Note: the PDK is modified. The flow below ran on ASAP7 with modified .lib files, in which the cells' delays, pin capacitances and power were randomly rescaled. The results are therefore not those of the original ASAP7. The other PDK files (.lef, .gds, wire RC) are unchanged.

$ cat src/rtl/syn_wm8731_i2c_slave.sv
// Write-only I2C slave for WM8731-style 7-bit address / 9-bit data register writes.
// Handshake: wr_valid_o is a one-cycle strobe qualifying wr_addr_o/wr_data_o; no ready, the consumer must take it.
module syn_wm8731_i2c_slave #(
  parameter logic [6:0] P_DEV_ADDR    = 7'h1A,
  parameter int         P_SYNC_STAGES = 2
) (
  input  logic       clk_ir,
  input  logic       rst_ih,
  input  logic       scl_i,
  input  logic       sda_i,
  output logic       sda_oe_o,
  input  logic [6:0] rd_addr_i,
  output logic [8:0] rd_data_o,
  output logic       wr_valid_o,
  output logic [6:0] wr_addr_o,
  output logic [8:0] wr_data_o,
  output logic       busy_o,
  output logic [2:0] dbg_state_o
);

  typedef enum logic [2:0] {
    IDLE, ADDR, ADDR_ACK, BYTE1, ACK1, BYTE2, ACK2, IGNORE
  } state_t;

  state_t                   state_q, state_d;
  logic [P_SYNC_STAGES-1:0] scl_sync_q, scl_sync_d;
  logic [P_SYNC_STAGES-1:0] sda_sync_q, sda_sync_d;
  logic                     scl_prev_q, sda_prev_q;
  logic [2:0]               cnt_q, cnt_d;
  logic                     full_q, full_d;
  logic [7:0]               shift_q, shift_d;
  logic [6:0]               reg_addr_q, reg_addr_d;
  logic                     data8_q, data8_d;
  logic [7:0]               data_lo_q, data_lo_d;
  logic                     commit_q, commit_d;
  logic                     sda_oe_q, sda_oe_d;
  logic                     busy_q, busy_d;
  logic                     wr_valid_q, wr_valid_d;
  logic [6:0]               wr_addr_q, wr_addr_d;
  logic [8:0]               wr_data_q, wr_data_d;
  logic [8:0]               regfile_q [16];
  logic [8:0]               regfile_d [16];

  logic scl_s, sda_s, scl_rise, scl_fall, start_det, stop_det;

  assign scl_s     = scl_sync_q[P_SYNC_STAGES-1];
  assign sda_s     = sda_sync_q[P_SYNC_STAGES-1];
  assign scl_rise  = scl_s & ~scl_prev_q;
  assign scl_fall  = ~scl_s & scl_prev_q;
  assign start_det = scl_s & scl_prev_q & sda_prev_q & ~sda_s;
  assign stop_det  = scl_s & scl_prev_q & ~sda_prev_q & sda_s;

  always_comb begin
    scl_sync_d[0] = scl_i;
    sda_sync_d[0] = sda_i;
    for (int i = 1; i < P_SYNC_STAGES; i++) begin
      scl_sync_d[i] = scl_sync_q[i-1];
      sda_sync_d[i] = sda_sync_q[i-1];
    end
  end

  always_comb begin
    state_d    = state_q;
    cnt_d      = cnt_q;
    full_d     = full_q;
    shift_d    = shift_q;
    reg_addr_d = reg_addr_q;
    data8_d    = data8_q;
    data_lo_d  = data_lo_q;
    commit_d   = 1'b0;
    sda_oe_d   = sda_oe_q;
    busy_d     = busy_q;
    wr_valid_d = 1'b0;
    wr_addr_d  = wr_addr_q;
    wr_data_d  = wr_data_q;
    regfile_d  = regfile_q;

    // Commit lands one cycle after the BYTE2 fall; register 0x0F wipes the whole file.
    if (commit_q) begin
      wr_valid_d = 1'b1;
      wr_addr_d  = reg_addr_q;
      wr_data_d  = {data8_q, data_lo_q};
      if (reg_addr_q == 7'h0F) begin
        for (int i = 0; i < 16; i++) regfile_d[i] = '0;
      end else if (reg_addr_q[6:4] == 3'd0) begin
        regfile_d[reg_addr_q[3:0]] = {data8_q, data_lo_q};
      end
    end

    if (start_det) begin
      state_d  = ADDR;
      cnt_d    = '0;
      full_d   = 1'b0;
      sda_oe_d = 1'b0;
    end else if (stop_det) begin
      state_d  = IDLE;
      cnt_d    = '0;
      full_d   = 1'b0;
      sda_oe_d = 1'b0;
      busy_d   = 1'b0;
    end else begin
      case (state_q)
        ADDR, BYTE1, BYTE2: begin
          if (scl_rise) begin
            shift_d = {shift_q[6:0], sda_s};
            cnt_d   = cnt_q + 3'd1;
            if (cnt_q == 3'd7) full_d = 1'b1;
          end else if (scl_fall && full_q) begin
            full_d = 1'b0;
            if (state_q == ADDR) begin
              if (shift_q == {P_DEV_ADDR, 1'b0}) begin
                state_d  = ADDR_ACK;
                sda_oe_d = 1'b1;
                busy_d   = 1'b1;
              end else begin
                state_d = IGNORE;
              end
            end else if (state_q == BYTE1) begin
              reg_addr_d = shift_q[7:1];
              data8_d    = shift_q[0];
              state_d    = ACK1;
              sda_oe_d   = 1'b1;
            end else begin
              data_lo_d = shift_q;
              commit_d  = 1'b1;
              state_d   = ACK2;
              sda_oe_d  = 1'b1;
            end
          end
        end
        ADDR_ACK, ACK1, ACK2: begin
          if (scl_fall) begin
            sda_oe_d = 1'b0;
            cnt_d    = '0;
            full_d   = 1'b0;
            state_d  = (state_q == ACK1) ? BYTE2 : BYTE1;
          end
        end
        default: ;
      endcase
    end
  end

  always_ff @(posedge clk_ir or posedge rst_ih) begin
    if (rst_ih) begin
      state_q    <= IDLE;
      scl_sync_q <= '1;
      sda_sync_q <= '1;
      scl_prev_q <= 1'b1;
      sda_prev_q <= 1'b1;
      cnt_q      <= '0;
      full_q     <= 1'b0;
      shift_q    <= '0;
      reg_addr_q <= '0;
      data8_q    <= 1'b0;
      data_lo_q  <= '0;
      commit_q   <= 1'b0;
      sda_oe_q   <= 1'b0;
      busy_q     <= 1'b0;
      wr_valid_q <= 1'b0;
      wr_addr_q  <= '0;
      wr_data_q  <= '0;
      for (int i = 0; i < 16; i++) regfile_q[i] <= '0;
    end else begin
      state_q    <= state_d;
      scl_sync_q <= scl_sync_d;
      sda_sync_q <= sda_sync_d;
      scl_prev_q <= scl_s;
      sda_prev_q <= sda_s;
      cnt_q      <= cnt_d;
      full_q     <= full_d;
      shift_q    <= shift_d;
      reg_addr_q <= reg_addr_d;
      data8_q    <= data8_d;
      data_lo_q  <= data_lo_d;
      commit_q   <= commit_d;
      sda_oe_q   <= sda_oe_d;
      busy_q     <= busy_d;
      wr_valid_q <= wr_valid_d;
      wr_addr_q  <= wr_addr_d;
      wr_data_q  <= wr_data_d;
      regfile_q  <= regfile_d;
    end
  end

  assign sda_oe_o    = sda_oe_q;
  assign busy_o      = busy_q;
  assign wr_valid_o  = wr_valid_q;
  assign wr_addr_o   = wr_addr_q;
  assign wr_data_o   = wr_data_q;
  assign rd_data_o   = regfile_q[rd_addr_i[3:0]];
  assign dbg_state_o = state_q;

endmodule

$ cat config.mk
export PLATFORM = asap7
export DESIGN_NAME = syn_wm8731_i2c_slave
export DESIGN_NICKNAME = d
export VERILOG_FILES = /design/src/rtl/syn_wm8731_i2c_slave.sv
export SDC_FILE = /design/constraint.sdc
export NUM_CORES = 1
export LEC_CHECK = 0
export CELL_PAD_IN_SITES_DETAIL_PLACEMENT = 1
export CELL_PAD_IN_SITES_GLOBAL_PLACEMENT = 2
export CORE_ASPECT_RATIO = 1.25
export CORE_MARGIN = 2
export CORE_UTILIZATION = 42
export CORNER = WC
export CTS_BUF_LIST = BUFx2_ASAP7_75t_R BUFx4_ASAP7_75t_R BUFx8_ASAP7_75t_R
export DETAILED_ROUTE_END_ITERATION = 10
export DONT_BUFFER_PORTS = 1
export PLACE_DENSITY = 0.81
export SKIP_CTS_REPAIR_TIMING = 1
export SLEW_MARGIN = 20
export SYNTH_ARGS = -nofsm -noshare
export SYNTH_HDL_FRONTEND = slang
export SYNTH_SLANG_ARGS = --single-unit
export TNS_END_PERCENT = 30
export WC_NLDM_LIB_FILES = /design/modified/asap7sc7p5t_AO_RVT_SS_nldm_211120.lib /design/modified/asap7sc7p5t_INVBUF_RVT_SS_nldm_220122.lib /design/modified/asap7sc7p5t_OA_RVT_SS_nldm_211120.lib /design/modified/asap7sc7p5t_SIMPLE_RVT_SS_nldm_211120.lib /design/modified/asap7sc7p5t_SEQ_RVT_SS_nldm_220123.lib
$ cat constraint.sdc
# times in ps, capacitances in fF
create_clock -name clk_ir -period 585 [get_ports clk_ir]
set_input_delay 117 -clock clk_ir [delete_from_list [all_inputs] [get_ports clk_ir]]
set_output_delay 117 -clock clk_ir [all_outputs]
set_load 2 [all_outputs]
$ cat asap7_excerpts/config.mk
# Some lines of asap7/config.mk
# A value set with ?= is a default, which the design's own settings replace.
export DONT_USE_CELLS          = *x1p*_ASAP7* *xp*_ASAP7*
export DONT_USE_CELLS          += SDF* ICG*
export IO_PLACER_H             ?= M4
export IO_PLACER_V             ?= M5
export PLACE_DENSITY ?= 0.60
export MIN_ROUTING_LAYER       ?= M2
export MIN_CLK_ROUTING_LAYER   ?= M4
export MAX_ROUTING_LAYER       ?= M7
$ cat asap7_excerpts/tech.lef
# Some lines of asap7/lef/asap7_tech_1x_201209.lef
LAYER M2
  TYPE ROUTING ;
  DIRECTION HORIZONTAL ;
  WIDTH 0.018 ;
  PITCH 0.045 0.036 ;
END M2
LAYER M3
  TYPE ROUTING ;
  DIRECTION VERTICAL ;
  PITCH 0.036 ;
  WIDTH 0.018 ;
END M3
LAYER M4
  TYPE ROUTING ;
  DIRECTION HORIZONTAL ;
  PITCH 0.048 ;
  WIDTH 0.024 ;
END M4
LAYER M5
  TYPE ROUTING ;
  DIRECTION VERTICAL ;
  PITCH 0.048 ;
  WIDTH 0.024 ;
END M5
LAYER M6
  TYPE ROUTING ;
  DIRECTION HORIZONTAL ;
  PITCH 0.064 ;
  WIDTH 0.032 ;
END M6
LAYER M7
  TYPE ROUTING ;
  DIRECTION VERTICAL ;
  PITCH 0.064 ;
  WIDTH 0.032 ;
  TYPE ROUTING ;
  DIRECTION VERTICAL ;
END M7
# Some lines of asap7/lef/asap7sc7p5t_28_R_1x_220121a.lef
SITE asap7sc7p5t
  CLASS CORE ;
  SIZE 0.054 BY 0.270 ;
END asap7sc7p5t
$ cat asap7_excerpts/setRC.tcl
# Some lines of asap7/setRC.tcl
# kohm/um and fF/um, for estimates until the routed wires are extracted.
set_layer_rc -layer M2 -resistance 4.62311E-02 -capacitance 1.84542E-01
set_layer_rc -layer M3 -resistance 3.63251E-02 -capacitance 1.53955E-01
set_layer_rc -layer M4 -resistance 2.03083E-02 -capacitance 1.89434E-01
set_layer_rc -layer M5 -resistance 1.93005E-02 -capacitance 1.71593E-01
set_layer_rc -layer M6 -resistance 1.18619E-02 -capacitance 1.76146E-01
set_layer_rc -layer M7 -resistance 1.25311E-02 -capacitance 1.47030E-01
set_wire_rc -signal -resistance 3.23151E-02 -capacitance 1.73323E-01
set_wire_rc -clock -resistance 5.13971E-02 -capacitance 1.44549E-01
$ cat asap7_excerpts/modified/cells.lib
/* modified .lib: these are not the original PDK's values */
/* An excerpt, not the whole library; the values are the modified ones that the flow read. It holds,
   for a selection of cell families, the type with the most instances after synthesis of run 1. It
   also covers part of the worst setup path after layout of run 1. Some of that path's arcs have
   their delay table, with only the index points near the path's slews and loads. Where several
   tables fit an arc's edges, the slowest sets its delay; tables that set no delay on this path are
   left out. Further tables are examples, with their first few index points only. Units and nominal
   conditions, the same in each file, are given once. Other cells, attributes and tables are
   omitted. */
/* /design/modified/asap7sc7p5t_AO_RVT_SS_nldm_211120.lib (modified) */
library (asap7sc7p5t_AO_RVT_SS_nldm_211120) {
  delay_model : table_lookup;
  capacitive_load_unit (1,ff);
  leakage_power_unit : "1pW";
  time_unit : "1ps";
  voltage_unit : "1V";
  input_threshold_pct_fall : 50;
  input_threshold_pct_rise : 50;
  nom_voltage : 0.63;
  output_threshold_pct_fall : 50;
  output_threshold_pct_rise : 50;
  slew_lower_threshold_pct_fall : 10;
  slew_lower_threshold_pct_rise : 10;
  slew_upper_threshold_pct_fall : 90;
  slew_upper_threshold_pct_rise : 90;
  lu_table_template (delay_template_7x7_x1) {
    variable_1 : input_net_transition;
    variable_2 : total_output_net_capacitance;
  }
  cell (AO21x1_ASAP7_75t_R) {
    area : 0.08748;
    leakage_power () {
      value : 3478.34;
    }
    pin (Y) {
      direction : output;
      function : "(A1 * A2) + (B)";
      timing () {
        related_pin : "B";
        timing_sense : positive_unate;
        timing_type : combinational;
        when : "(!A1 * A2)";
        cell_fall (delay_template_7x7_x1) {
          index_1 ("5, 10");
          index_2 ("2.88, 5.76, 11.52");
          values ( \
            "28.0719, 37.3437, 55.3098", \
            "28.8716, 38.1466, 56.1149" \
          );
        }
      }
    }
    pin (A1) {
      direction : input;
      capacitance : 0.452765;
      rise_capacitance : 0.452765;
      fall_capacitance : 0.446213;
    }
    pin (A2) {
      direction : input;
      capacitance : 0.464862;
      rise_capacitance : 0.464652;
      fall_capacitance : 0.464862;
    }
    pin (B) {
      direction : input;
      capacitance : 0.465644;
      rise_capacitance : 0.4623;
      fall_capacitance : 0.465644;
    }
  }
}
/* /design/modified/asap7sc7p5t_INVBUF_RVT_SS_nldm_220122.lib (modified) */
library (asap7sc7p5t_INVBUF_RVT_SS_nldm_211120) {
  lu_table_template (delay_template_7x7_x1) {
    variable_1 : input_net_transition;
    variable_2 : total_output_net_capacitance;
  }
  cell (BUFx2_ASAP7_75t_R) {
    area : 0.0729;
    leakage_power () {
      value : 3866.09;
    }
    pin (Y) {
      direction : output;
      function : "A";
      timing () {
        related_pin : "A";
        timing_sense : positive_unate;
        timing_type : combinational;
        cell_rise (delay_template_7x7_x1) {
          index_1 ("5, 10, 20");
          index_2 ("1.44, 2.88, 5.76");
          values ( \
            "19.7698, 24.0609, 31.886", \
            "21.3064, 25.6167, 33.3613", \
            "24.2166, 28.488, 36.3203" \
          );
        }
      }
    }
    pin (A) {
      direction : input;
      capacitance : 0.41533;
      rise_capacitance : 0.41533;
      fall_capacitance : 0.415227;
    }
  }
  cell (INVx1_ASAP7_75t_R) {
    area : 0.04374;
    leakage_power () {
      value : 1173.88;
    }
    pin (Y) {
      direction : output;
      function : "!A";
      timing () {
        related_pin : "A";
        timing_sense : negative_unate;
        timing_type : combinational;
        cell_fall (delay_template_7x7_x1) {
          index_1 ("80, 160");
          index_2 ("5.76, 11.52");
          values ( \
            "34.9661, 50.9345", \
            "48.2632, 68.2831" \
          );
        }
      }
    }
    pin (A) {
      direction : input;
      capacitance : 0.509314;
      rise_capacitance : 0.509314;
      fall_capacitance : 0.508739;
    }
  }
}
/* /design/modified/asap7sc7p5t_OA_RVT_SS_nldm_211120.lib (modified) */
library (asap7sc7p5t_OA_RVT_SS_nldm_211120) {
  lu_table_template (delay_template_7x7_x1) {
    variable_1 : input_net_transition;
    variable_2 : total_output_net_capacitance;
  }
  power_lut_template (power_template_7x7_x1) {
    variable_1 : input_transition_time;
    variable_2 : total_output_net_capacitance;
  }
  cell (OA211x2_ASAP7_75t_R) {
    area : 0.11664;
    pin (Y) {
      direction : output;
      function : "(A1 * B * C) + (A2 * B * C)";
      timing () {
        related_pin : "B";
        timing_sense : positive_unate;
        timing_type : combinational;
        when : "(A1 * A2 * C)";
        cell_fall (delay_template_7x7_x1) {
          index_1 ("40, 80, 160");
          index_2 ("1.44, 2.88, 5.76");
          values ( \
            "57.4904, 63.0248, 71.7595", \
            "71.0195, 76.4077, 85.0966", \
            "93.9351, 99.8633, 108.885" \
          );
        }
      }
    }
    pin (A1) {
      direction : input;
      capacitance : 0.389165;
      rise_capacitance : 0.387046;
      fall_capacitance : 0.389165;
    }
    pin (A2) {
      direction : input;
      capacitance : 0.414007;
      rise_capacitance : 0.414007;
      fall_capacitance : 0.41362;
    }
    pin (B) {
      direction : input;
      capacitance : 0.31385;
      rise_capacitance : 0.31385;
      fall_capacitance : 0.309544;
    }
    pin (C) {
      direction : input;
      capacitance : 0.322634;
      rise_capacitance : 0.322634;
      fall_capacitance : 0.316711;
    }
  }
  cell (OAI22x1_ASAP7_75t_R) {
    area : 0.1458;
    leakage_power () {
      value : 3950.97;
    }
    pin (Y) {
      direction : output;
      function : "(!A1 * !A2) + (!B1 * !B2)";
      internal_power () {
        related_pin : "B2";
        when : "(!A1 * A2 * !B1)";
        rise_power (power_template_7x7_x1) {
          index_1 ("5, 10");
          index_2 ("0.72, 1.44, 2.88");
          values ( \
            "0.177836, 0.1784, 0.178902", \
            "0.175668, 0.175956, 0.177178" \
          );
        }
      }
    }
    pin (A1) {
      direction : input;
      capacitance : 0.848281;
      rise_capacitance : 0.841508;
      fall_capacitance : 0.848281;
    }
    pin (A2) {
      direction : input;
      capacitance : 0.967319;
      rise_capacitance : 0.967319;
      fall_capacitance : 0.965591;
    }
    pin (B1) {
      direction : input;
      capacitance : 0.77415;
      rise_capacitance : 0.77415;
      fall_capacitance : 0.771993;
    }
    pin (B2) {
      direction : input;
      capacitance : 0.893084;
      rise_capacitance : 0.893084;
      fall_capacitance : 0.88359;
    }
  }
}
/* /design/modified/asap7sc7p5t_SIMPLE_RVT_SS_nldm_211120.lib (modified) */
library (asap7sc7p5t_SIMPLE_RVT_SS_nldm_211120) {
  lu_table_template (delay_template_7x7_x1) {
    variable_1 : input_net_transition;
    variable_2 : total_output_net_capacitance;
  }
  power_lut_template (power_template_7x7_x1) {
    variable_1 : input_transition_time;
    variable_2 : total_output_net_capacitance;
  }
  cell (AND3x1_ASAP7_75t_R) {
    area : 0.08748;
    leakage_power () {
      value : 1899.83;
    }
    pin (Y) {
      direction : output;
      function : "(A * B * C)";
      timing () {
        related_pin : "C";
        timing_sense : positive_unate;
        timing_type : combinational;
        cell_fall (delay_template_7x7_x1) {
          index_1 ("10, 20");
          index_2 ("0.72, 1.44");
          values ( \
            "16.98, 19.8693", \
            "19.566, 22.4511" \
          );
        }
      }
    }
    pin (A) {
      direction : input;
      capacitance : 0.466368;
      rise_capacitance : 0.464989;
      fall_capacitance : 0.466368;
    }
    pin (B) {
      direction : input;
      capacitance : 0.434463;
      rise_capacitance : 0.434463;
      fall_capacitance : 0.426686;
    }
    pin (C) {
      direction : input;
      capacitance : 0.433792;
      rise_capacitance : 0.433792;
      fall_capacitance : 0.424512;
    }
  }
  cell (NAND2x1_ASAP7_75t_R) {
    area : 0.08748;
    leakage_power () {
      value : 2111.19;
    }
    pin (Y) {
      direction : output;
      function : "(!A) + (!B)";
      timing () {
        related_pin : "A";
        timing_sense : negative_unate;
        timing_type : combinational;
        cell_rise (delay_template_7x7_x1) {
          index_1 ("5, 10");
          index_2 ("0.72, 1.44");
          values ( \
            "11.1712, 14.7134", \
            "12.3983, 15.9709" \
          );
        }
      }
      internal_power () {
        related_pin : "B";
        rise_power (power_template_7x7_x1) {
          index_1 ("5, 10, 20");
          index_2 ("0.72, 1.44");
          values ( \
            "0.0851587, 0.0878224", \
            "0.0816613, 0.0849965", \
            "0.0789454, 0.0807444" \
          );
        }
      }
    }
    pin (A) {
      direction : input;
      capacitance : 0.952646;
      rise_capacitance : 0.952646;
      fall_capacitance : 0.919193;
    }
    pin (B) {
      direction : input;
      capacitance : 0.952177;
      rise_capacitance : 0.952083;
      fall_capacitance : 0.952177;
    }
  }
  cell (NOR2x1_ASAP7_75t_R) {
    area : 0.08748;
    leakage_power () {
      value : 2339.88;
    }
    pin (Y) {
      direction : output;
      function : "(!A * !B)";
      timing () {
        related_pin : "A";
        timing_sense : negative_unate;
        timing_type : combinational;
        cell_rise (delay_template_7x7_x1) {
          index_1 ("5, 10, 20");
          index_2 ("0.72, 1.44, 2.88");
          values ( \
            "11.1558, 14.8758, 22.2348", \
            "12.4614, 16.2091, 23.5983", \
            "14.7218, 18.4974, 25.9316" \
          );
        }
      }
    }
    pin (A) {
      direction : input;
      capacitance : 1.04363;
      rise_capacitance : 1.01353;
      fall_capacitance : 1.04363;
    }
    pin (B) {
      direction : input;
      capacitance : 1.06078;
      rise_capacitance : 1.06078;
      fall_capacitance : 1.05886;
    }
  }
  cell (OR3x1_ASAP7_75t_R) {
    area : 0.08748;
    leakage_power () {
      value : 1994.89;
    }
    pin (Y) {
      direction : output;
      function : "(A) + (B) + (C)";
      timing () {
        related_pin : "C";
        timing_sense : positive_unate;
        timing_type : combinational;
        cell_fall (delay_template_7x7_x1) {
          index_1 ("10, 20");
          index_2 ("0.72, 1.44");
          values ( \
            "35.4266, 39.8502", \
            "37.0318, 41.4486" \
          );
        }
      }
    }
    pin (A) {
      direction : input;
      capacitance : 0.510736;
      rise_capacitance : 0.510736;
      fall_capacitance : 0.510048;
    }
    pin (B) {
      direction : input;
      capacitance : 0.47514;
      rise_capacitance : 0.469007;
      fall_capacitance : 0.47514;
    }
    pin (C) {
      direction : input;
      capacitance : 0.475624;
      rise_capacitance : 0.467316;
      fall_capacitance : 0.475624;
    }
  }
  cell (TIEHIx1_ASAP7_75t_R) {
    area : 0.04374;
    leakage_power () {
      value : 1.48965;
    }
    pin (H) {
      direction : output;
      function : "1";
    }
  }
  cell (XOR2x2_ASAP7_75t_R) {
    area : 0.16038;
    leakage_power () {
      value : 6583.06;
    }
    pin (Y) {
      direction : output;
      function : "(A * !B) + (!A * B)";
      timing () {
        related_pin : "A";
        timing_sense : positive_unate;
        timing_type : combinational;
        when : "!B";
        cell_rise (delay_template_7x7_x1) {
          index_1 ("5, 10");
          index_2 ("1.44, 2.88");
          values ( \
            "28.185, 33.3946", \
            "29.4278, 34.6263" \
          );
        }
      }
    }
    pin (A) {
      direction : input;
      capacitance : 0.686277;
      rise_capacitance : 0.634641;
      fall_capacitance : 0.686277;
    }
    pin (B) {
      direction : input;
      capacitance : 0.729936;
      rise_capacitance : 0.729936;
      fall_capacitance : 0.723453;
    }
  }
}
/* /design/modified/asap7sc7p5t_SEQ_RVT_SS_nldm_220123.lib (modified) */
library (asap7sc7p5t_SEQ_RVT_SS_nldm_220123) {
  lu_table_template (delay_template_7x7) {
    variable_1 : input_net_transition;
    variable_2 : total_output_net_capacitance;
  }
  power_lut_template (passive_power_template_7x1) {
    variable_1 : input_transition_time;
  }
  cell (DFFASRHQNx1_ASAP7_75t_R) {
    area : 0.37908;
    leakage_power () {
      value : 4645.09;
    }
    pin (QN) {
      direction : output;
      function : "IQN";
      timing () {
        related_pin : "CLK";
        timing_sense : non_unate;
        timing_type : rising_edge;
        cell_rise (delay_template_7x7) {
          index_1 ("5, 10");
          index_2 ("0.72, 1.44, 2.88");
          values ( \
            "39.2138, 43.4418, 50.4527", \
            "40.1716, 44.4073, 51.4161" \
          );
        }
      }
    }
    pin (CLK) {
      direction : input;
      capacitance : 0.338506;
      rise_capacitance : 0.338506;
      fall_capacitance : 0.338049;
      internal_power () {
        when : "(!D * !RESETN * !SETN * !QN)";
        rise_power (passive_power_template_7x1) {
          index_1 ("5, 10, 20");
          values ( \
            "0.218636, 0.217017, 0.214452" \
          );
        }
      }
    }
    pin (D) {
      direction : input;
      capacitance : 0.411693;
      rise_capacitance : 0.411693;
      fall_capacitance : 0.406921;
    }
    pin (RESETN) {
      direction : input;
      capacitance : 0.54914;
      rise_capacitance : 0.54914;
      fall_capacitance : 0.546831;
    }
    pin (SETN) {
      direction : input;
      capacitance : 0.8006;
      rise_capacitance : 0.8006;
      fall_capacitance : 0.800202;
    }
    ff (IQN,IQNN) {
      clear : "!SETN";
      clocked_on : "CLK";
      next_state : "!D";
      preset : "!RESETN";
    }
  }
}
# results with the modified .lib
# --- The excerpt's cells in the synthesized netlist of run 1 ---
synth_cell_usage:
  columns: ["lib_cell", "count", "area_um2"]
  rows:
  - ["DFFASRHQNx1", 201, 76.195]
  - ["INVx1", 118, 5.161]
  - ["OAI22x1", 108, 15.746]
  - ["NAND2x1", 100, 8.748]
  - ["BUFx2", 64, 4.666]
  - ["OA211x2", 63, 7.348]
  - ["OR3x1", 52, 4.549]
  - ["AO21x1", 41, 3.587]
  - ["AND3x1", 23, 2.012]
  - ["NOR2x1", 18, 1.575]
  - ["XOR2x2", 1, 0.160]
  - ["TIEHIx1", 1, 0.044]
  - ["other types (20)", 167, 18.473]
  - ["all cells", 957, 148.264]

# --- Worst setup path after layout of run 1, arc by arc ---
# Loads are pin plus wire capacitance. Wire resistance can move a delay away from a plain table lookup.
layout_path_start:
  kind: "input -> output"
  port_arrival_ps: 117.0
layout_arcs:
  columns: ["lib_cell", "arc", "edge_in_out", "wire_delay_in_ps", "in_slew_ps", "fanout", "load_cap_fF", "arc_delay_ps", "t_out_ps"]
  rows:
  - ["INVx1", "A to Y", "rise to fall", 41.4, 131.3, 11, 9.99, 55.6, 214.0]
  - ["OA211x2", "B to Y", "fall to fall", 3.0, 76.6, 1, 0.59, 66.7, 283.7]
  - ["OR3x1", "C to Y", "fall to fall", 0.0, 17.8, 1, 0.94, 38.0, 321.6]
  - ["AND3x1", "C to Y", "fall to fall", 0.1, 16.7, 1, 0.55, 18.0, 339.8]
  - ["AO21x1", "B to Y", "fall to fall", 0.0, 8.1, 1, 3.11, 29.0, 368.9]
layout_path_end:
  arrival_time_ps: 369.5
  required_time_ps: 468.0
  setup_slack_ps: 98.5

# results with the modified .lib
==> impl_metrics.toml, run 1 <==
[layout]
multi_input_area_um2 = 60.45
nets = 1125
area_growth_pct = 9.913
drive_gt1_frac = 0.1908
regArea_um2 = 76.20
fin_area_um2 = 163.0
antenna_cells = 0
final.fill_count = 2165
mostFrequentLayoutCells = "201 x DFFASRHQNx1, 201 x TIEHIx1, 117 x INVx1"

[routing]
antenna_left = 0
drt-m2-wl_mm = 1.252
dr_wl_m4_um = 222
first_pass_iters = 4
post_drt_wl_per_cell_um = 2.592
drc_errors = 0
drtIter0Drc = 299
wirelength_mm = 3.333
route.m3.wl_mm = 1.781
vias = 9490
via_per_inst = 7.379

[floorplan]
die_area_um2 = 520.2
fp.dieW_um = 20.80
coreArea_um2 = 348.0
num_rows = 77
ioPinCount = 42
initial_utilization = 0.4260
die_h_um = 25.01

[synth]
netlist.area_leader.share = 0.5139
synth_largest_area_cell = "DFFASRHQNx1"
synth.yosys.seq_area_share = 0.5139
synthCells = 957
synth_cell_type_count = 32
synth_area_per_cell_um2 = 0.1549
synth_area_um2 = 148.3
yosys-top-cells-area = "DFFASRHQNx1 51%, OAI22x1 11%, NAND2x1 5.9%, OA211x2 5.0%, INVx1 3.5%"
ys_warn_count = 1
ys_ff_latch = 201

[sta]
report.final.slew_viol_count = 0
hold_violations = 0
min_period_ps = 486.5
skew_ps = 7.071
max-slew-margin-rel = 0.4233
setup_viol = 0
tightest_slew_ps = 184.5
fin_crit_sh = 0.8316
rsz0062_at_grt = "no"
tns_ps = 0
max_freq_mhz = 2056
hold_ws_ps = 15.61

[worst_setup_path]
slowest_delay_ps = 67
cp-end-kind = "primary output"
crit_path_start_kind = "input pin"
critPathArrivalTime_ps = 369
crit_chain = "INVx1 -> OA211x2 -> OR3x1 -> AND3x1 -> AO21x1"
reg2reg_depth = 4
reg2reg_slack_ps = 221
crit_fanout = 130
rr_endpoint = "regfile_q[113]"
crit_type = "in2out"
r2r_start = "reg_addr_q[0]"
crit_slowest_cell = "OA211x2"
path_delay_family = "compound AO/OA/AOI/OAI gates"
crit_required_ps = 468
cp_num_buf_inv = 1

[global_routing]
grt_max_degree = 131
grt_pass1_wl_mm = 5.088
grt_pass1_vias = 8798
grtUsageTotal = 0.07719
gr-total-overflow = 0

[clock_tree]
cts_made_buffers = 26
cts_root_buf = "BUFx4"
cts_sinks = 201
h-tree-depth = 1
clk_pin_slew_ps = 16
cts_tree = "done"
clock_latency_ps = 108
cts.path.max_buffers = 3

[power]
power.density_mw_per_mm2 = 4532
peakVddDrop_uv = 1807
power_mw = 0.7386
p_leak_nw = 2558

[hold_path]
worstHoldPathType = "in2async"

[place]
gp_congestion = 0.5563
place_area_um2 = 155.6
numPortBuffers = 0
dp_hpwl_mm = 2.213

[outcome]
status = "finished clean"

[job]
drv_cap = 0
[layout make-up]
class	instances	area share
clock buffers	38	0.03570
repair buffers	8	0.009036
inverters	119	0.03230
multi-input cells	557	0.3709
well taps	154	0.02756
clock inverters	8	0.002952
tie cells	201	0.05395
flip-flops and latches	201	0.4676
[synthesized netlist by cell type (all sizes together)]
library cell	count
AOI211	2
NAND2	111
AND3	23
TIEHI	1
AND2	10
NOR2	18
OR5	2
OR2	18
OA211	63
AO32	1
AO21	41
OR3	53
AND4	6
BUF	79
OA21	50
OR4	7
DFFASRHQN	201
OAI21	30
AOI21	8
XOR2	1
NAND3	5
OAI22	108
INV	119
[worst max path at each step]
| stage | startpoint | end | slack, ps | depth (start not counted) |
|---|---|---|---|---|
| 2_1_floorplan | rd_addr_i[0] | rd_data_o[0] | 128 | 8 |
| 3_3_place_gp | rd_addr_i[1] | rd_data_o[6] | 106 | 5 |
| 3_5_place_dp | rd_addr_i[1] | rd_data_o[6] | 109 | 5 |
| 4_1_cts | rd_addr_i[1] | rd_data_o[6] | 109 | 5 |
| 5_1_grt | rd_addr_i[1] | rd_data_o[6] | 90 | 5 |
| 6_report | rd_addr_i[0] | rd_data_o[8] | 99 | 5 |
[logic make-up (layout without fill, tap and decap cells)]
kind of cell,count (synthesis),in the layout,share of synthesized area
compound gates,303,303,0.2474
simple gates,253,253,0.1592
flops,201,201,0.5139
buf+inv,198,173,0.07808
other cells,1,201,0.0002950
xor+xnor,1,1,0.001082
[through the flow]
stage | utilization | worst slack (ps) | std cells
detailed placement | 0.4470 | 108.9 | 1235
global placement | 0.4470 | 106.3 | 1235
CTS | 0.4651 | 109.0 | 1281
finish | 0.4682 | 98.52 | 1286
global route | 0.4682 | 90.02 | 1286
floorplan | - | 128.2 | 1157
[sequential cells by signal (all words and copies together) (netlist names), 2 cells and up]
signal       cells
data_lo_q        8
reg_addr_q       7
cnt_q            3
regfile_q      144
wr_addr_o        7
sda_sync_q       2
shift_q          8
scl_sync_q       2
wr_data_o        9
dbg_state_o      3
[per-layer routing]
metal,track usage,vias up,part of all wire
M1,-,3391,-
M2,0.1684,5661,0.38
M3,0.1717,378,0.53
M4,0.01664,60,0.067
M5,0.01613,0,0.023
M6,0,0,0
M7,0,-,0
[report_power, final]
| part | internal (mW) | total [mW] | switching, mW |
|---|---|---|---|
| logic | 0.0502 | 0.144 | 0.0922 |
| registers | 0.287 | 0.388 | 0.101 |
| clock network | 0.110 | 0.206 | 0.0961 |
| total | 0.447 | 0.739 | 0.289 |
No activity file was read; power rests on OpenSTA's default activity.
==> run 2, diff against run 1 <==
--- a/config.mk
+++ b/config.mk
@@ -9,12 +9,12 @@
 export CELL_PAD_IN_SITES_GLOBAL_PLACEMENT = 2
 export CORE_ASPECT_RATIO = 1.25
 export CORE_MARGIN = 2
-export CORE_UTILIZATION = 42
+export CORE_UTILIZATION = 46
 export CORNER = WC
 export CTS_BUF_LIST = BUFx2_ASAP7_75t_R BUFx4_ASAP7_75t_R BUFx8_ASAP7_75t_R
 export DETAILED_ROUTE_END_ITERATION = 10
 export DONT_BUFFER_PORTS = 1
-export PLACE_DENSITY = 0.81
+export PLACE_DENSITY = 0.84
 export SKIP_CTS_REPAIR_TIMING = 1
 export SLEW_MARGIN = 20
 export SYNTH_ARGS = -nofsm -noshare
==> constraint.sdc (replaced) <==
# times in ps, capacitances in fF
create_clock -name clk_ir -period 470 [get_ports clk_ir]
set_input_delay 94 -clock clk_ir [delete_from_list [all_inputs] [get_ports clk_ir]]
set_output_delay 94 -clock clk_ir [all_outputs]
set_load 2 [all_outputs]
# results with the modified .lib
==> run 2 against run 1 <==
Clock skew grew 1.8 ps. Largest cell class unchanged. Core utilization grew 4.9 points. Highest routed layer unchanged. Final cell count is the same. Flip-flop and latch count is the same. Setup slack lost 59 ps. Total power grew 24%. Register-to-register slack lost 100 ps. Critical path depth is the same. First-iteration DRC count shrank 25%. Non-clock buffer count grew 7. Clock power grew 27%. Worst hold slack lost 3.0 ps.
==> impl_metrics.toml, run 2 (same netlist as run 1, synthesis figures left out) <==
[worst_setup_path]
crit_path_start_kind = "input pin"
crit_type = "in2out"
reg2reg_slack_ps = 117
path_delay_family = "compound AO/OA/AOI/OAI gates"
r2r_start = "reg_addr_q[5]"
crit_chain = "INVx1 -> OA211x2 -> OR3x1 -> AND3x1 -> AO21x1"
rr_endpoint = "regfile_q[48]"
critPathArrivalTime_ps = 337
slowest_delay_ps = 67
reg2reg_depth = 5
crit_fanout = 130
cp-end-kind = "primary output"
cp_num_buf_inv = 1
crit_slowest_cell = "OA211x2"
crit_required_ps = 376

[layout]
regMostFlops = "regfile_q"
drive_gt1_frac = 0.1965
largest_register_ffs = 144
antenna_cells = 0
nets = 1132
fin_cells = 1286
area_growth_pct = 9.814
mostFrequentLayoutCells = "201 x DFFASRHQNx1, 201 x TIEHIx1, 117 x INVx1"

[routing]
wirelength_mm = 3.290
post_drt_wl_per_cell_um = 2.558
via_per_inst = 7.411
vias = 9531
drtIter0Drc = 223
route.m3.wl_mm = 1.776
first_pass_iters = 4
antenna_left = 0
dr_wl_m4_um = 263
drc_errors = 0
drt-m2-wl_mm = 1.210

[sta]
skew_ps = 8.898
tightest_slew_ps = 186.5
report.final.slew_viol_count = 0
hold_violations = 0
min_period_ps = 430.5
fin_crit_sh = 0.9161
max_freq_mhz = 2323
rsz0062_at_grt = "no"
fin_ws_ps = 39.46
tns_ps = 0
hold_ws_ps = 12.57
setup_viol = 0
max-slew-margin-rel = 0.4172

[floorplan]
die_h_um = 24.07
die_area_um2 = 482.8
coreArea_um2 = 315.0
fp.dieW_um = 20.06
initial_utilization = 0.4706
ioPinCount = 42
num_rows = 73

[outcome]
status = "finished clean"

[place]
dpl.cell_count = 1235
pre_cts_slack_ps = 86.17
dp_hpwl_mm = 2.203
gp_congestion = 0.5490
numPortBuffers = 0

[job]
drv_cap = 0

[power]
p_leak_nw = 2559
peakVddDrop_uv = 2487
switching_power_mw = 0.3539
switching_share = 0.3849
power_frac_seq = 0.518
p_clk_frac = 0.285
power.density_mw_per_mm2 = 5647
power_mw = 0.9195
p_int_mw = 0.5630
p_comb_frac = 0.198

[clock_tree]
cts_made_buffers = 26
cts.path.max_buffers = 3
cts_sinks = 201
clk_pin_slew_ps = 16
clock_latency_ps = 108
cts_root_buf = "BUFx4"
h-tree-depth = 1
cts_tree = "done"

[global_routing]
grt_pass1_vias = 8711
gr-total-overflow = 0
grtUsageTotal = 0.08061
grt_max_degree = 131
grt_pass1_wl_mm = 5.047

[hold_path]
worstHoldPathType = "in2async"
[run 2: changes by cell type in the layout (fill, tap and decap cells not counted)]
| cell | before | now |
|---|---|---|
| INVx4 | 1 | 2 |
| BUFx24 | 2 | 0 |
| INVx3 | 1 | 0 |
| BUFx2 | 9 | 18 |
| INVx2 | 8 | 1 |
| BUFx3 | 1 | 9 |
[run 2: worst max-delay path by stage]
stage	start	end	slack, ps	depth (start not counted)
after global routing	regfile_q[5]	rd_data_o[5]	58	5
after global placement	rd_addr_i[0]	rd_data_o[8]	85	5
final	rd_addr_i[0]	rd_data_o[8]	39	5
after detailed placement	rd_addr_i[1]	rd_data_o[6]	86	6
after CTS	regfile_q[116]	rd_data_o[8]	68	5
after floorplan	rd_addr_i[0]	rd_data_o[0]	59	8
[run 2: routing by layer]
layer / vias up / track usage / part of all wire
M7: - / 0 / 0
M6: 0 / 0 / 0
M5: 0 / 0.01081 / 0.012
M4: 42 / 0.01847 / 0.080
M3: 418 / 0.1793 / 0.54
M2: 5665 / 0.1801 / 0.37
M1: 3406 / - / -
[run 2: cell type report]
type	count	area, um^2
multi-input cells	557	60.45
inverters	119	5.263
repair buffers	15	1.371
clock inverters	1	0.08748
well taps	146	4.257
fillers	2051	152.2
clock buffers	46	6.401
tie cells	201	8.792
flip-flops and latches	201	76.20
[run 2: through the flow]
step / utilization / area, um^2
3_3_place_gp: 0.4953 / 156.0
5_1_grt: 0.5168 / 162.8
6_report: 0.5168 / 162.8
2_1_floorplan: - / 157.0
4_1_cts: 0.5159 / 162.5
3_5_place_dp: 0.4953 / 156.0
[run 2: power by group through the flow]
stage / Clock (mW) / Sequential (mW) / Combinational, mW
finish: 0.262 / 0.476 / 0.182
CTS: 0.265 / 0.476 / 0.184
detailed placement: 0 / 0.481 / 0.183
global route: 0.280 / 0.482 / 0.196
global placement: 0 / 0.479 / 0.181
floorplan: 0 / 0.391 / 0.240
==> run 3, diff against run 2 <==
--- a/config.mk
+++ b/config.mk
@@ -14,7 +14,7 @@
 export CTS_BUF_LIST = BUFx2_ASAP7_75t_R BUFx4_ASAP7_75t_R BUFx8_ASAP7_75t_R
 export DETAILED_ROUTE_END_ITERATION = 10
 export DONT_BUFFER_PORTS = 1
-export PLACE_DENSITY = 0.84
+export PLACE_DENSITY_LB_ADDON = 0.1
 export SKIP_CTS_REPAIR_TIMING = 1
 export SLEW_MARGIN = 20
 export SYNTH_ARGS = -nofsm -noshare
# results with the modified .lib
==> run 3 against run 2 <==
Routed wire length is 1.1% higher. Fmax is 2.8% higher. Sequential power hardly changed. Largest cell class unchanged. Flip-flop and latch count stayed put. Critical endpoint unchanged. Via count is 1.1% lower. Register-to-register slack hardly changed.
==> impl_metrics.toml, run 3 (same netlist as run 1, synthesis figures left out) <==
[floorplan]
die_area_um2 = 482.8
initial_utilization = 0.4706
num_rows = 73
coreArea_um2 = 315.0
ioPinCount = 42
fp.dieW_um = 20.06
die_h_um = 24.07

[layout]
regMostFlops = "regfile_q"
nets = 1133
final.fill_count = 2072
area_growth_pct = 9.726
largest_register_ffs = 144
drive_gt1_frac = 0.1930
mostFrequentLayoutCells = "201 x DFFASRHQNx1, 201 x TIEHIx1, 117 x INVx1"
regArea_um2 = 76.20
multi_input_area_um2 = 60.45
antenna_cells = 0

[clock_tree]
clock_latency_ps = 106
h-tree-depth = 1
clk_pin_slew_ps = 16
cts_made_buffers = 27
cts_sinks = 201
cts_tree = "done"
cts.path.max_buffers = 3
cts_root_buf = "BUFx4"

[global_routing]
gr-total-overflow = 0
grt_pass1_wl_mm = 5.069
grtUsageTotal = 0.08180
grt_max_degree = 131
grt_pass1_vias = 8747

[sta]
setup_viol = 0
rsz0062_at_grt = "no"
tightest_slew_ps = 173.7
max-slew-margin-rel = 0.4571
fin_crit_sh = 0.8915
report.final.slew_viol_count = 0
max_freq_mhz = 2387
tns_ps = 0
hold_violations = 0
skew_ps = 7.121
min_period_ps = 419.0

[hold_path]
worstHoldPathType = "in2async"

[power]
peakVddDrop_uv = 2144
switching_share = 0.3834
power.density_mw_per_mm2 = 5612
p_comb_frac = 0.199
switching_power_mw = 0.3500
p_leak_nw = 2563
power_frac_seq = 0.521
power_mw = 0.9130
p_clk_frac = 0.280
p_int_mw = 0.5604

[worst_setup_path]
crit_type = "in2out"
startpoint = "rd_addr_i[0]"
crit_fanout = 130
crit_path_start_kind = "input pin"
crit_required_ps = 376
cp-end-kind = "primary output"
critPathArrivalTime_ps = 325
r2r_start = "reg_addr_q[5]"

[routing]
wirelength_mm = 3.327
via_per_inst = 7.355
post_drt_wl_per_cell_um = 2.597
drc_errors = 0
antenna_left = 0
drtIter0Drc = 171
vias = 9422
first_pass_iters = 4

[place]
gp_congestion = 0.5464
numPortBuffers = 0
dp_hpwl_mm = 2.188

[outcome]
status = "finished clean"

[job]
drv_cap = 0
[run 3: cell types whose count changed in the layout (fill, tap and decap cells not counted), sizes merged]
cell  before  now
BUF       61   56
[run 3: worst max-delay path, cell delays in order]
cell,delay [ps]
INVx1,49
OA211x2,64
OR3x1,39
AND3x1,19
AO21x1,28
[run 3: per-layer routing]
metal	wire length [um]	track usage	vias up
M7	0	0	-
M6	0	0	0
M5	57	0.01407	0
M4	219	0.01688	51
M3	1792	0.1836	364
M2	1257	0.1797	5605
M1	-	-	3402
[run 3: power groups by stage]
stage | Combinational [mW] | Clock (mW) | Sequential [mW]
2_1_floorplan | 0.240 | 0 | 0.391
3_3_place_gp | 0.181 | 0 | 0.481
3_5_place_dp | 0.183 | 0 | 0.481
4_1_cts | 0.183 | 0.261 | 0.476
5_1_grt | 0.196 | 0.275 | 0.482
6_report | 0.182 | 0.255 | 0.476
[run 3: stage by stage]
| step | utilization | instance area [um^2] | hold slack [ps] | cells | worst slack (ps) |
|---|---|---|---|---|---|
| floorplan | - | 157.0 | 32.14 | 1157 | 59.23 |
| global placement | 0.4957 | 156.2 | 32.36 | 1235 | 84.01 |
| detailed placement | 0.4957 | 156.2 | 33.00 | 1235 | 76.09 |
| CTS | 0.5155 | 162.4 | -30.07 | 1277 | 67.81 |
| global route | 0.5164 | 162.7 | 1.455 | 1281 | 56.22 |
| finish | 0.5164 | 162.7 | 7.679 | 1281 | 50.99 |
[run 3: final timing paths]
check / end / slack (ps) / depth (start not counted)
worst max register to register: regfile_q[51] / 117 / 5
min in group clk_ir: scl_sync_q[0] / 15 / 2
worst max-delay path: rd_data_o[8] / 51 / 5
worst min register to register: scl_sync_q[1] / 33 / 1
max in group asynchronous: regfile_q[33] / 347 / 2
worst min-delay path: dbg_state_o[1] / 8 / 1
[run 3: final cells by class]
class	instances	area share
timing repair buffer	15	0.009141
clock inverter	1	0.0006274
clock buffer	41	0.03773
tie	201	0.05404
sequential	201	0.4684
tap	146	0.02617
multi-input combinational	557	0.3716
inverter	119	0.03235
